===== src/rtl/anton_neopixel_uart_loader.sv =====
// UART-to-bus loader: parses A5/addr/len/data frames from an 8N1 serial line
// and turns each data byte into a three-cycle strobed write on the neopixel byte bus.
module anton_neopixel_uart_loader #(
    parameter int unsigned CLK_DIV   = 61,
    parameter int unsigned TIMEOUT   = 70000,
    parameter logic [7:0]  SYNC_BYTE = 8'hA5
) (
    input  logic        clk7mhz,
    input  logic        reset,
    input  logic        uartRx,
    output logic [13:0] busAddr,
    output logic [7:0]  busDataIn,
    output logic        busWrite,
    output logic        busRead,
    output logic        busClk,
    output logic        busy,
    output logic        frameDone,
    output logic        frameError
);

    localparam int unsigned DIV_W = $clog2(CLK_DIV);
    localparam int unsigned TO_W  = $clog2(TIMEOUT + 1);
    localparam int unsigned CNT_W = 9;
    localparam logic [DIV_W-1:0] BIT_END  = DIV_W'(CLK_DIV - 1);
    localparam logic [DIV_W-1:0] HALF_END = DIV_W'(CLK_DIV / 2 - 1);
    localparam logic [TO_W-1:0]  TO_END   = TO_W'(TIMEOUT);

    typedef enum logic [2:0] {
        RX_IDLE, RX_START, RX_DATA, RX_STOP, RX_BREAK
    } rx_state_t;

    typedef enum logic [2:0] {
        P_SYNC, P_ADDR_HI, P_ADDR_LO, P_LEN, P_DATA, P_W0, P_W1, P_W2
    } p_state_t;

    logic             rx_s1;
    logic             rx_s2;
    logic             rx_prev;
    rx_state_t        rx_state;
    logic [DIV_W-1:0] rx_cnt;
    logic [2:0]       rx_bit;
    logic [7:0]       rx_shift;
    logic [7:0]       rx_byte;
    logic             rx_valid;
    logic             rx_ferr;

    p_state_t         p_state;
    logic [13:0]      addr;
    logic [CNT_W-1:0] count;
    logic [TO_W-1:0]  to_cnt;
    logic             timed_c;
    logic             timeout_c;

    assign busRead = 1'b0;

    // Two-flop synchroniser plus one delay stage for falling-edge detection
    always_ff @(posedge clk7mhz) begin
        if (reset) begin
            rx_s1   <= 1'b1;
            rx_s2   <= 1'b1;
            rx_prev <= 1'b1;
        end else begin
            rx_s1   <= uartRx;
            rx_s2   <= rx_s1;
            rx_prev <= rx_s2;
        end
    end

    // Receiver: start bit confirmed at half a bit, data/stop sampled a full bit apart
    always_ff @(posedge clk7mhz) begin
        if (reset) begin
            rx_state <= RX_IDLE;
            rx_cnt   <= '0;
            rx_bit   <= '0;
            rx_shift <= '0;
            rx_byte  <= '0;
            rx_valid <= 1'b0;
            rx_ferr  <= 1'b0;
        end else begin
            rx_valid <= 1'b0;
            rx_ferr  <= 1'b0;
            case (rx_state)
                RX_IDLE: begin
                    if (rx_prev && !rx_s2) begin
                        rx_cnt   <= '0;
                        rx_state <= RX_START;
                    end
                end
                RX_START: begin
                    if (rx_cnt == HALF_END) begin
                        rx_cnt   <= '0;
                        rx_bit   <= '0;
                        rx_state <= rx_s2 ? RX_IDLE : RX_DATA;
                    end else begin
                        rx_cnt <= rx_cnt + DIV_W'(1);
                    end
                end
                RX_DATA: begin
                    if (rx_cnt == BIT_END) begin
                        rx_cnt   <= '0;
                        rx_shift <= {rx_s2, rx_shift[7:1]};
                        rx_bit   <= rx_bit + 3'd1;
                        if (rx_bit == 3'd7) begin
                            rx_state <= RX_STOP;
                        end
                    end else begin
                        rx_cnt <= rx_cnt + DIV_W'(1);
                    end
                end
                RX_STOP: begin
                    if (rx_cnt == BIT_END) begin
                        rx_cnt <= '0;
                        if (rx_s2) begin
                            rx_valid <= 1'b1;
                            rx_byte  <= rx_shift;
                            rx_state <= RX_IDLE;
                        end else begin
                            rx_ferr  <= 1'b1;
                            rx_state <= RX_BREAK;
                        end
                    end else begin
                        rx_cnt <= rx_cnt + DIV_W'(1);
                    end
                end
                RX_BREAK: begin
                    // A low stop bit may be a break; wait for the line to recover
                    if (rx_s2) begin
                        rx_state <= RX_IDLE;
                    end
                end
                default: rx_state <= RX_IDLE;
            endcase
        end
    end

    assign timed_c   = (p_state == P_ADDR_HI) || (p_state == P_ADDR_LO) ||
                       (p_state == P_LEN)     || (p_state == P_DATA);
    assign timeout_c = timed_c && (to_cnt == TO_END);

    // Frame parser and bus write sequencer
    always_ff @(posedge clk7mhz) begin
        if (reset) begin
            p_state    <= P_SYNC;
            addr       <= '0;
            count      <= '0;
            to_cnt     <= '0;
            busAddr    <= '0;
            busDataIn  <= '0;
            busWrite   <= 1'b0;
            busClk     <= 1'b0;
            busy       <= 1'b0;
            frameDone  <= 1'b0;
            frameError <= 1'b0;
        end else begin
            frameDone  <= 1'b0;
            frameError <= 1'b0;
            if (!timed_c || rx_valid || timeout_c) begin
                to_cnt <= '0;
            end else begin
                to_cnt <= to_cnt + TO_W'(1);
            end

            if (rx_ferr || timeout_c) begin
                frameError <= 1'b1;
                busWrite   <= 1'b0;
                busClk     <= 1'b0;
                busy       <= 1'b0;
                p_state    <= P_SYNC;
            end else begin
                case (p_state)
                    P_SYNC: begin
                        if (rx_valid && (rx_byte == SYNC_BYTE)) begin
                            busy    <= 1'b1;
                            p_state <= P_ADDR_HI;
                        end
                    end
                    P_ADDR_HI: begin
                        if (rx_valid) begin
                            addr[13:8] <= rx_byte[5:0];
                            p_state    <= P_ADDR_LO;
                        end
                    end
                    P_ADDR_LO: begin
                        if (rx_valid) begin
                            addr[7:0] <= rx_byte;
                            p_state   <= P_LEN;
                        end
                    end
                    P_LEN: begin
                        if (rx_valid) begin
                            count   <= CNT_W'(rx_byte) + CNT_W'(1);
                            p_state <= P_DATA;
                        end
                    end
                    P_DATA: begin
                        if (rx_valid) begin
                            busAddr   <= addr;
                            busDataIn <= rx_byte;
                            busWrite  <= 1'b1;
                            addr      <= addr + 14'd1;
                            count     <= count - CNT_W'(1);
                            p_state   <= P_W0;
                        end
                    end
                    P_W0: begin
                        busClk  <= 1'b1;
                        p_state <= P_W1;
                    end
                    P_W1: begin
                        busClk   <= 1'b0;
                        busWrite <= 1'b0;
                        p_state  <= P_W2;
                    end
                    P_W2: begin
                        if (count == '0) begin
                            frameDone <= 1'b1;
                            busy      <= 1'b0;
                            p_state   <= P_SYNC;
                        end else begin
                            p_state <= P_DATA;
                        end
                    end
                    default: p_state <= P_SYNC;
                endcase
            end
        end
    end

endmodule

===== config.mk =====
export PLATFORM = ihp-sg13g2
export DESIGN_NAME = anton_neopixel_uart_loader
export DESIGN_NICKNAME = d
export VERILOG_FILES = /design/src/rtl/anton_neopixel_uart_loader.sv
export SDC_FILE = /design/constraint.sdc
export NUM_CORES = 1
export LEC_CHECK = 0
export BUFFER_PORTS_ARGS = -buffer_cell sg13g2_buf_4
export CORE_UTILIZATION = 60
export CTS_CLUSTER_SIZE = 5
export DETAILED_ROUTE_END_ITERATION = 10
export GPL_TIMING_DRIVEN = 0
export PLACE_DENSITY = 0.87
export SYNTH_ARGS = -nofsm -noshare
export SYNTH_HDL_FRONTEND = slang
export SYNTH_SLANG_ARGS = --single-unit

===== constraint.sdc =====
create_clock -name clk7mhz -period 1.5 [get_ports clk7mhz]
set_input_delay 0.3 -clock clk7mhz [delete_from_list [all_inputs] [get_ports clk7mhz]]
set_output_delay 0.3 -clock clk7mhz [all_outputs]
set_load 0.005 [all_outputs]

Yosys cells after proc, flatten, opt, wreduce, memory -nomap -nowiden:

Index checks and enable logic that the tools add are counted.
W data, S select, Z words.

* bits in registers: 103

* $add $sub $neg: 6
* equality and inequality tests: 28
* multiplexer cells: 41
* bitwise gates (word level): 4
* reductions and logical operators: 39

Operators with widths (count)
* $mux W3: 15
* $mux W6: 4
* $ne A2 B2 Y1 const B: 12
* $pmux W3 S8: 1
* $eq A3 B3 Y1 const B: 6
* $mux W9: 2
* $pmux W6 S3: 1
* $pmux W9 S2: 1
* $add A17 B1 Y17 const B: 1
* $eq A17 B17 Y1 const B: 1
* $pmux W8 S2: 1
* $pmux W3 S5: 1
* $add A14 B1 Y14 const B: 1
* $mux W14: 1
* $reduce_bool A2 Y1: 7
* $eq A3 B2 Y1 const B: 4
* $pmux W6 S2: 1
* $reduce_and A3 Y1: 4
* $reduce_and A4 Y1: 3
* $add A8 B1 Y9 const B: 1
* $logic_not A9 Y1: 1
* $sub A9 B1 Y9 const B: 1
* $eq A8 B8 Y1 const B: 1
* $mux W8: 1
* other kinds (20): 46

Longest topological paths before layout:

Gate-level depths: netlist (run 1).

* depth after elaboration: 8
* mapped depth: 9
* gate-level depth less buffers: 6

Least setup slack after synthesis (run 1):

Ideal clock, no wire load.

* kind: register -> register
* start: register to_cnt[0]
* end: register to_cnt[16]
* setup time: 0.119 ns
* arrival: 1.065 ns
* slack: 0.315 ns
* stages on the path, launching flop included: 8
* buffers on the path: 1
* period minus slack after synthesis: 1.185 ns
* cell sequence: dfrbpq_1 -> buf_8 -> nand4_1 -> nor3_2 -> nand4_1 -> or2_1 -> xnor2_1 -> nor2_2

* cells in the longest elaborated chain, start to end: 4
* elaborated cells on any way between the ends: 5
* those cells by class: add/sub: 1; eq/ne: 1; reduce/logical: 3

Ends and longest elaborated chain
* from (decl): line 50 `logic [TO_W-1:0] to_cnt;`
* from (signal assigned): line 160 `to_cnt <= to_cnt + TO_W'(1);`
* branches (longest 4 deep; another with $add A17 B1 Y17)

Several ways; the timed one is not identified.
A chain may end at the register's enable or synchronous reset.

Worst setup path in the final report (run 1):

* start: register to_cnt[9]
* end: register count[0]

* cells in the longest elaborated chain, start to end: 5

Ends and longest elaborated chain
* $eq A17 B17 Y1: line 138 `assign timeout_c = timed_c && (to_cnt == TO_END);`
* $logic_and A1 B1 Y1: line 138
* $logic_or A1 B1 Y1: line 163 `if (rx_ferr || timeout_c) begin`
* $not A1 Y1 (no source line)
* $reduce_and A4 Y1 (no source line)
* to (signal assigned): line 191 `count <= CNT_W'(rx_byte) + CNT_W'(1);`
* to (signal assigned): line 201 `count <= count - CNT_W'(1);`
* to (decl): line 49 `logic [CNT_W-1:0] count;`

No other way between the ends.

==> results of run 1 <==
-- layout by cell type (no fill, tap or decap) --
cell,netlist,final
tiehi,1,103
dfrbpq_1,103,99
nand2_1,94,89
a21oi_1,76,71
nor2_1,59,57
buf_1,29,54
buf_4,6,42
o21ai_1,40,40
inv_1,19,28
buf_2,16,24
nand3_1,24,24
nand2b_1,24,24
buf_8,5,23
nor3_1,19,18
nor2b_1,17,17
xnor2_1,14,14
xor2_1,14,14
and2_1,13,13
mux2_1,10,10
or2_1,9,9
nand4_1,7,7
a22oi_1,6,6
nand2_2,1,6
a21oi_2,1,6
nor4_2,3,5
a21o_1,5,5
and3_1,5,5
nor4_1,6,4
nand3b_1,4,4
dfrbpq_2,0,4
nor2_2,1,3
and4_1,3,3
or3_1,3,3
nor3_2,1,2
a221oi_1,2,2
or4_1,2,2
tielo,1,1
-- through the flow --
stage,setup WS (ns),cells,instance area [um^2],utilization [%]
2_1_floorplan,0.315,745,10800,-
3_3_place_gp,0.111,773,11200,69.7
3_5_place_dp,-0.229,802,11400,71.0
4_1_cts,0.00274,833,12000,74.3
5_1_grt,-0.0315,841,12200,75.5
6_report,0.0706,841,12200,75.5
-- worst max-delay path, cell delays in order (launching register included) --
cell and delay, ns:
dfrbpq_1 0.21, or2_1 0.13, nor4_2 0.17, nand3_1 0.12
buf_4 0.10, buf_4 0.09, and2_1 0.08, buf_4 0.08
buf_2 0.12, mux2_1 0.13, a21oi_1 0.08
-- sequential cells by signal, summed over array words and instances (netlist names), 6 cells and up --
name / flops
busDataIn: 8
rx_shift: 8
rx_byte: 8
count: 9
to_cnt: 17
addr: 14
rx_cnt: 6
busAddr: 14
-- cell families after synthesis --
logic type | Yosys count | share of synthesized area (%)
and+or+nand+nor | 295 | 25.2
muxes | 10 | 1.80
other | 2 | 0.144
buffers and inverters | 75 | 6.59
AOI/OAI and AO/OA | 130 | 12.1
DFF | 103 | 50.1
xor gates and xnor gates | 28 | 4.03
-- per-layer routing --
| layer | share of wire, % | track usage, % | wire (um) | vias up |
|---|---|---|---|---|
| Metal5 | 0.074 | 0 | 14 | - |
| Metal4 | 8.8 | 0.490 | 1650 | 6 |
| Metal3 | 37 | 12.7 | 7010 | 301 |
| Metal2 | 54 | 27.7 | 10200 | 2275 |
| Metal1 | - | - | - | 2516 |
-- worst min-delay path by stage --
stage / from / end / cells after the start
2_1_floorplan: rx_s1 / rx_s2 / 1
3_3_place_gp: rx_s1 / rx_s2 / 1
3_5_place_dp: rx_s1 / rx_s2 / 1
4_1_cts: uartRx / rx_s1 / 2
5_1_grt: uartRx / rx_s1 / 2
6_report: uartRx / rx_s1 / 2
-- report_power, final --
| part | switching (mW) | internal (mW) | total [mW] |
|---|---|---|---|
| logic | 0.0777 | 0.0220 | 0.0999 |
| registers | 0.00183 | 3.71 | 3.71 |
| clock network | 0.672 | 0.824 | 1.50 |
-- layout make-up --
type                    instances  area [um^2]
plain buffers                  56          586
fillers                       717         3950
flip-flops and latches        103         5050
tie cells                     104          755
inverters                      19          103
clock buffers                  17          392
repair buffers                 70          784
multi-input cells             463         4440
clock inverters                 9         49.0
-- timing repair --
item,4_1_cts,5_1_grt
setup endpoints to repair,44,62
pin swaps,4,8
hold endpoints to repair,0,0
resized for setup,14,29
setup buffers,5,8
==> results.yml, run 1 <==
job:
  cap_viol_max_count: 0
critical_path:
  r2r_end: "count[0]"
  r2r_cells: 10
  end_kind: "flip-flop"
  startpoint_type: "flip-flop"
  rrSetupSlack_ns: 0.07
  crit_end: "count[0]"
  r2r-start: "to_cnt[9]"
  crit_arrival_ns: 1.64
  required_ns: 1.71
  startpoint: "to_cnt[9]"
  crit_type: "flip-flop to flip-flop"
  path_max_fanout: 8
sta:
  min_period_ns: 1.43
  relSlewSlack_pct: 88.3
  fin_crit_sh_pct: 95.3
  drv_slew: 0
  setup_tns_ns: 0
  finalClockSkew_ns: 0.00537
  drv_fanout: 1
  finalHoldViolCount: 0
  rsz0062_at_grt: "true"
  whs_ns: 0.134
  fmax_mhz: 700
  setup_violations: 0
  tightestPinTransition_ns: 0.293
finish:
  layout-drive-gt1-share_pct: 13.7
  area_growth_pct: 20.6
  n_antenna_cell: 0
  fin_nets: 837
route:
  routed_wl_mm: 18.9
  drt_iter0_drc: 402
  routedWlPerCell_um: 22.4
  antenna_left: 0
  first_pass_iters: 5
  dr_total_vias: 5098
  drc_errors: 0
  routed_via_density: 6.06
synthesis:
  ys_seq_elements: 103
  syn_inst: 643
  synth_top_area_cell: "dfrbpq_1"
  synth_area_um2: 10100
  synth_top_area_share_pct: 50.1
  synthTopCellsByCount: "dfrbpq_1, nand2_1, a21oi_1"
  yosys.cell_count.top_type: "dfrbpq_1"
  yosysWarnings: 1
  ys.flop_type: "dfrbpq_1"
  seq_area_frac_synth_pct: 50.1
  avgSynthCellArea_um2: 15.7
  ys_types: 36
  ys_top_cells_by_area: "dfrbpq_1, a21oi_1, nand2_1"
floorplan:
  start_util_pct: 62.6
  tap_cells: 0
  die_h_um: 165
  die_area_um2: 27100
  die_w_um: 165
  ios: 31
  coreArea_um2: 16100
  rows: 33
placed_design:
  dp_hpwl_mm: 14.2
  routabilityCongestion: 0.465
  port_buffers: 28
grt:
  antenna_found_initial: 0
  grt.overflow.total: 0
  grt_usage_pct: 9.79
  grt_pass1_vias: 4725
  grt_first_pass_wirelength_mm: 30.3
  grt_start_max_net_pins: 17
power_and_ir_drop:
  power_leakage_nw: 312
  power_mw: 5.30
  ir_worst_vdd_v: 0.00692
  power_density_nw_per_um2: 436
clocking:
  cts_made_buffers: 17
  root_buffer: "buf_4"
  cts_hold_buf: 0
  h-tree-depth: 4
  cts_tree: "built"
  cts_buffer_depth: 2
  clock_latency_ns: 0.34
  path_clk_slew_ns: 0.04
  clock_sinks: 103
outcome:
  violations: "max-fanout violations"
  outcome: "finished with violations"
worst_hold_path:
  hp-class: "primary input to flip-flop"
No activity file was read; power rests on OpenSTA's default activity.
==> inputs of run 2 (changes only) <==
Clock period 1.5 ns to 1.6 ns, I/O delays scaled along.
==> run 2 against run 1 <==
The run still ends with max-fanout violations unresolved. Global-route usage decreased by 0.12 points. Die area unchanged. Critical path depth decreased by 3. Design area decreased by 1.4%. Flip-flop and latch count unchanged. Power decreased by 6.4%. First-iteration DRC count decreased by 2.0%. Combinational power decreased by 7.6%. Largest cell class unchanged.
==> results.yml, run 2 (synthesis results as in run 1) <==
sta:
  setup_violations: 0
  whs_ns: 0.161
  tightestPinTransition_ns: 0.312
  fmax_mhz: 675
  finalHoldViolCount: 0
  relSlewSlack_pct: 87.6
  drv_fanout: 1
  fin_crit_sh_pct: 92.6
  finalClockSkew_ns: 0.0104
  drv_slew: 0
  min_period_ns: 1.48
critical_path:
  r2r_end: "rx_byte[1]"
  r2r_cells: 7
  required_ns: 1.81
  end_kind: "flip-flop"
  r2r-start: "rx_cnt[2]"
  startpoint: "rx_cnt[2]"
  path_max_fanout: 8
  startpoint_type: "flip-flop"
  rrSetupSlack_ns: 0.12
  crit_arrival_ns: 1.70
  crit_type: "flip-flop to flip-flop"
clocking:
  path_clk_slew_ns: 0.04
  clock_latency_ns: 0.34
  cts_tree: "built"
  cts_buffer_depth: 2
  h-tree-depth: 4
  root_buffer: "buf_4"
  clock_sinks: 103
  cts_made_buffers: 17
outcome:
  outcome: "finished with violations"
  violations: "max-fanout violations"
placed_design:
  routabilityCongestion: 0.465
  dp_hpwl_mm: 14.2
  port_buffers: 28
grt:
  grt_usage_pct: 9.67
  grt.overflow.total: 0
  antenna_found_initial: 0
  grt_first_pass_wirelength_mm: 30.0
  grt_pass1_vias: 4684
  grt_start_max_net_pins: 17
worst_hold_path:
  hold_depth: 2
  hp-start: "uartRx"
  hp-class: "primary input to flip-flop"
  hold-path-endpoint: "rx_s1"
route:
  routed_wl_mm: 18.4
  antenna_left: 0
  drc_errors: 0
  first_pass_iters: 5
  routed_via_density: 5.97
  drt_iter0_drc: 394
  dr_total_vias: 4970
  routedWlPerCell_um: 22.2
power_and_ir_drop:
  ir_worst_vdd_v: 0.00639
  power_leakage_nw: 319
  power_density_nw_per_um2: 414
  power_mw: 4.97
finish:
  fin_nets: 828
  layout_common_cells: "tiehi, dfrbpq_1, nand2_1, a21oi_1, nor2_1"
  layout-drive-gt1-share_pct: 11.4
  nFillCells: 726
  n_antenna_cell: 0
  top_regs: "to_cnt: 17 flops, addr: 14 flops, busAddr: 14 flops"
  mostFrequentLayoutCell: "tiehi"
  regMostFlops: "to_cnt"
  area_growth_pct: 19.0
  largest_reg_flops: 17
floorplan:
  rows: 33
  die_w_um: 165
  coreArea_um2: 16100
  start_util_pct: 62.6
  die_h_um: 165
  ios: 31
  tap_cells: 0
  die_area_um2: 27100
job:
  cap_viol_max_count: 0
## run 2: where the power goes
part / internal, mW / switching, mW
sequential: 3.47 / 0.00177
clock: 0.772 / 0.624
combinational: 0.0207 / 0.0716
## run 2: layer usage
metal   wire (um)  track usage (%)  part of all wire (%)
Metal5         64                0                  0.35
Metal4       1520            0.423                   8.2
Metal2      10100             27.3                    55
Metal3       6780             12.7                    37
## run 2: what timing repair did
| item | in CTS | in global routing |
|---|---|---|
| gates resized for setup | 5 | 15 |
| pin swaps | 1 | 3 |
| hold buffers | 0 | 0 |
| setup buffers | 1 | 3 |
| endpoints found under the setup margin | 28 | 45 |
## run 2: how the worst max path moves through the flow
| stage | depth (start not counted) | endpoint | slack [ns] |
|---|---|---|---|
| 3_5_place_dp | 11 | busDataIn[1] | -0.13 |
| 3_3_place_gp | 8 | addr[2] | 0.21 |
| 5_1_grt | 12 | busAddr[1] | -0.006 |
| 2_1_floorplan | 7 | to_cnt[16] | 0.42 |
| 4_1_cts | 12 | busAddr[7] | 0.003 |
| 6_report | 7 | rx_byte[1] | 0.12 |
## run 2: cell type report
| cell class | instances | area, um^2 | area share, % |
|---|---|---|---|
| clock buffer | 17 | 392 | 3.27 |
| tie | 104 | 755 | 6.29 |
| clock inverter | 9 | 49.0 | 0.409 |
| timing repair buffer | 61 | 691 | 5.76 |
| buffer | 56 | 570 | 4.75 |
| sequential | 103 | 5050 | 42.1 |
| multi-input combinational | 463 | 4380 | 36.5 |
| inverter | 19 | 103 | 0.862 |
## run 2: per-stage QoR
step | TNS (ns) | util, % | instances | cell area (um^2) | worst slack, ns
global route | -0.00644 | 74.5 | 832 | 12000 | -0.00644
global placement | 0 | 69.7 | 773 | 11200 | 0.211
detailed placement | -2.47 | 71.0 | 802 | 11400 | -0.129
CTS | 0 | 74.0 | 829 | 11900 | 0.00266
floorplan | 0 | - | 745 | 10800 | 0.415
finish | 0 | 74.5 | 832 | 12000 | 0.118
## run 2: worst max-delay path, cell delays in order, from the launching register on
cell and delay (ns):
dfrbpq_1 0.23, nand3_1 0.19, nor4_2 0.24, nand4_1 0.16
buf_4 0.11, buf_1 0.17, mux2_1 0.17, nor2b_1 0.10
==> inputs of run 3 (changes only) <==
Settings changed: ABC_CLOCK_PERIOD_IN_PS from default to 1780, CORE_ASPECT_RATIO from default to 2.
Clock period 1.6 ns to 1.78 ns, I/O delays scaled along.
==> run 3 against run 2 <==
The flow still finishes with violations (max-fanout violations). Worst setup slack got worse by 0.011 ns. Final cell count down 0.36%. Sequential share of layout area decreased by 0.99 points. Clock skew fell by 0.0040 ns. Via count rose by 0.99%. Combinational power fell by 7.7%. Critical path type unchanged. Largest cell class unchanged. Largest power group unchanged. Highest routed layer unchanged.
==> results.yml, run 3 (synthesis results as in run 1) <==
route:
  dr_wl_metal3_mm: 6.01
  drt_iter0_drc: 397
  routed_via_density: 6.05
  antenna_left: 0
  dr_total_vias: 5019
  first_pass_iters: 4
  wl_metal2_mm: 11.2
  routedWlPerCell_um: 23.9
  drc_errors: 0
  metal4_length_mm: 2.57
  routed_wl_mm: 19.8
clocking:
  cts_buffer_depth: 2
  clock_sinks: 103
  root_buffer: "buf_8"
  cts_hold_buf: 0
  h-tree-depth: 4
  path_clk_slew_ns: 0.03
  cts_tree: "built"
  clock_latency_ns: 0.30
  cts_made_buffers: 17
floorplan:
  tap_cells: 0
  rows: 48
  start_util_pct: 60.9
  coreArea_um2: 16500
  die_area_um2: 27600
  die_h_um: 218
  ios: 31
  die_w_um: 127
finish:
  regMostFlops: "to_cnt"
  layout_common_cells: "dfrbpq_1, tiehi, nand2_1, a21oi_1, nor2_1"
  n_antenna_cell: 0
  area_growth_pct: 21.8
  top_regs: "to_cnt: 17 flops, addr: 14 flops, busAddr: 14 flops"
  final_util_pct: 74.2
  largest_reg_flops: 17
  finish.instance_area_um2: 12300
  nFillCells: 736
  layout-drive-gt1-share_pct: 10.4
  multi_input_area_um2: 4370
  fin_nets: 825
  layoutNonFillerInstCount: 829
  regArea_um2: 5050
sta:
  fmax_mhz: 598
  drv_slew: 0
  whs_ns: 0.237
  finalClockSkew_ns: 0.00640
  setup_violations: 0
  tightestPinTransition_ns: 0.484
  finalHoldViolCount: 0
  drv_fanout: 1
  relSlewSlack_pct: 80.7
  min_period_ns: 1.67
  fin_crit_sh_pct: 94.0
power_and_ir_drop:
  power_leakage_nw: 339
  power_density_nw_per_um2: 428
  ir_worst_vdd_v: 0.00380
critical_path:
  path_max_fanout: 8
  cpMostUsedCell: "nand3_1"
  crit_buf_inv: 5
  crit_slowest_cell: "dfrbpq_1"
  cpPeakStageDelay_ns: 0.21
  crit_arrival_ns: 1.84
  startpoint_type: "flip-flop"
  cp_top_family: "simple AND/OR/NAND/NOR gates"
  crit_type: "flip-flop to flip-flop"
  end_kind: "flip-flop"
  cp_cell_sequence: "nand3_1 -> nor4_2 -> nand3_1 -> buf_4 -> buf_2 -> nand3_1 -> buf_4 -> buf_8 -> buf_1 -> nand2_1 -> a21oi_1"
  required_ns: 1.94
grt:
  grt_start_max_net_pins: 17
  grt_pass1_vias: 4788
  grt_usage_pct: 10.3
  grt.overflow.total: 0
  antenna_found_initial: 0
  grt_first_pass_wirelength_mm: 31.5
outcome:
  violations: "max-fanout violations"
  outcome: "finished with violations"
placed_design:
  dp_hpwl_mm: 15.5
  postPlaceCellArea_um2: 11400
  dpl.cell_count: 802
  routabilityCongestion: 0.464
  port_buffers: 28
worst_hold_path:
  hp-class: "primary input to flip-flop"
job:
  cap_viol_max_count: 0
==> run 3: cell count changes in the layout (fill, tap and decap cells not counted), sizes merged <==
cell,change
buf,-3
==> run 3: what timing repair did <==
| action | in CTS | in global routing |
|---|---|---|
| pin swaps | 0 | 1 |
| resized for setup | 2 | 6 |
| setup buffers | 0 | 1 |
| endpoints found under the setup margin | 16 | 18 |
==> run 3: path summary, 6_finish.rpt <==
path	cells after the start	slack, ns	endpoint	start
max	11	0.11	busAddr[2]	to_cnt[4]
min	2	0.24	rx_s1	uartRx
max reg2reg	11	0.11	busAddr[2]	to_cnt[4]
min reg2reg	1	0.28	rx_s2	rx_s1
==> run 3: where the power goes <==
part	internal (mW)	total, mW	switching (mW)
clock	1.36	2.04	0.675
combinational	0.0186	0.0852	0.0665
sequential	3.13	3.13	0.00165
total	4.51	5.25	0.743
==> run 3: cell type report <==
class	count	share of cell area, %
inverter	19	0.843
clock buffer	17	6.11
timing repair buffer	58	5.20
sequential	103	41.1
clock inverter	9	0.399
buffer	56	4.57
multi-input combinational	463	35.6
tie	104	6.15
==> run 3: layer usage <==
metal   vias to the layer above  part of all wire (%)  GRT usage [%]
Metal1                     2489                     -              -
Metal2                     2211                    56           29.7
Metal3                      305                    30           11.0
Metal4                       14                    13           2.76
Metal5                        -                  0.33              0
==> run 3: worst register-to-register path, stage delays in order, from the launching register on <==
cell	delay, ns
dfrbpq_1	0.21
nand3_1	0.19
nor4_2	0.17
nand3_1	0.14
buf_4	0.11
buf_2	0.13
nand3_1	0.06
buf_4	0.12
buf_8	0.08
buf_1	0.15
nand2_1	0.09
a21oi_1	0.10
==> run 3: through the flow <==
stage               setup TNS, ns  power (mW)  setup WS, ns
global placement                0        3.23         0.369
floorplan                       0        3.22         0.595
CTS                             0        5.28        0.0316
detailed placement        -0.0132        3.24      -0.00901
finish                          0        5.25         0.107
global route            -0.000177        5.38     -0.000177
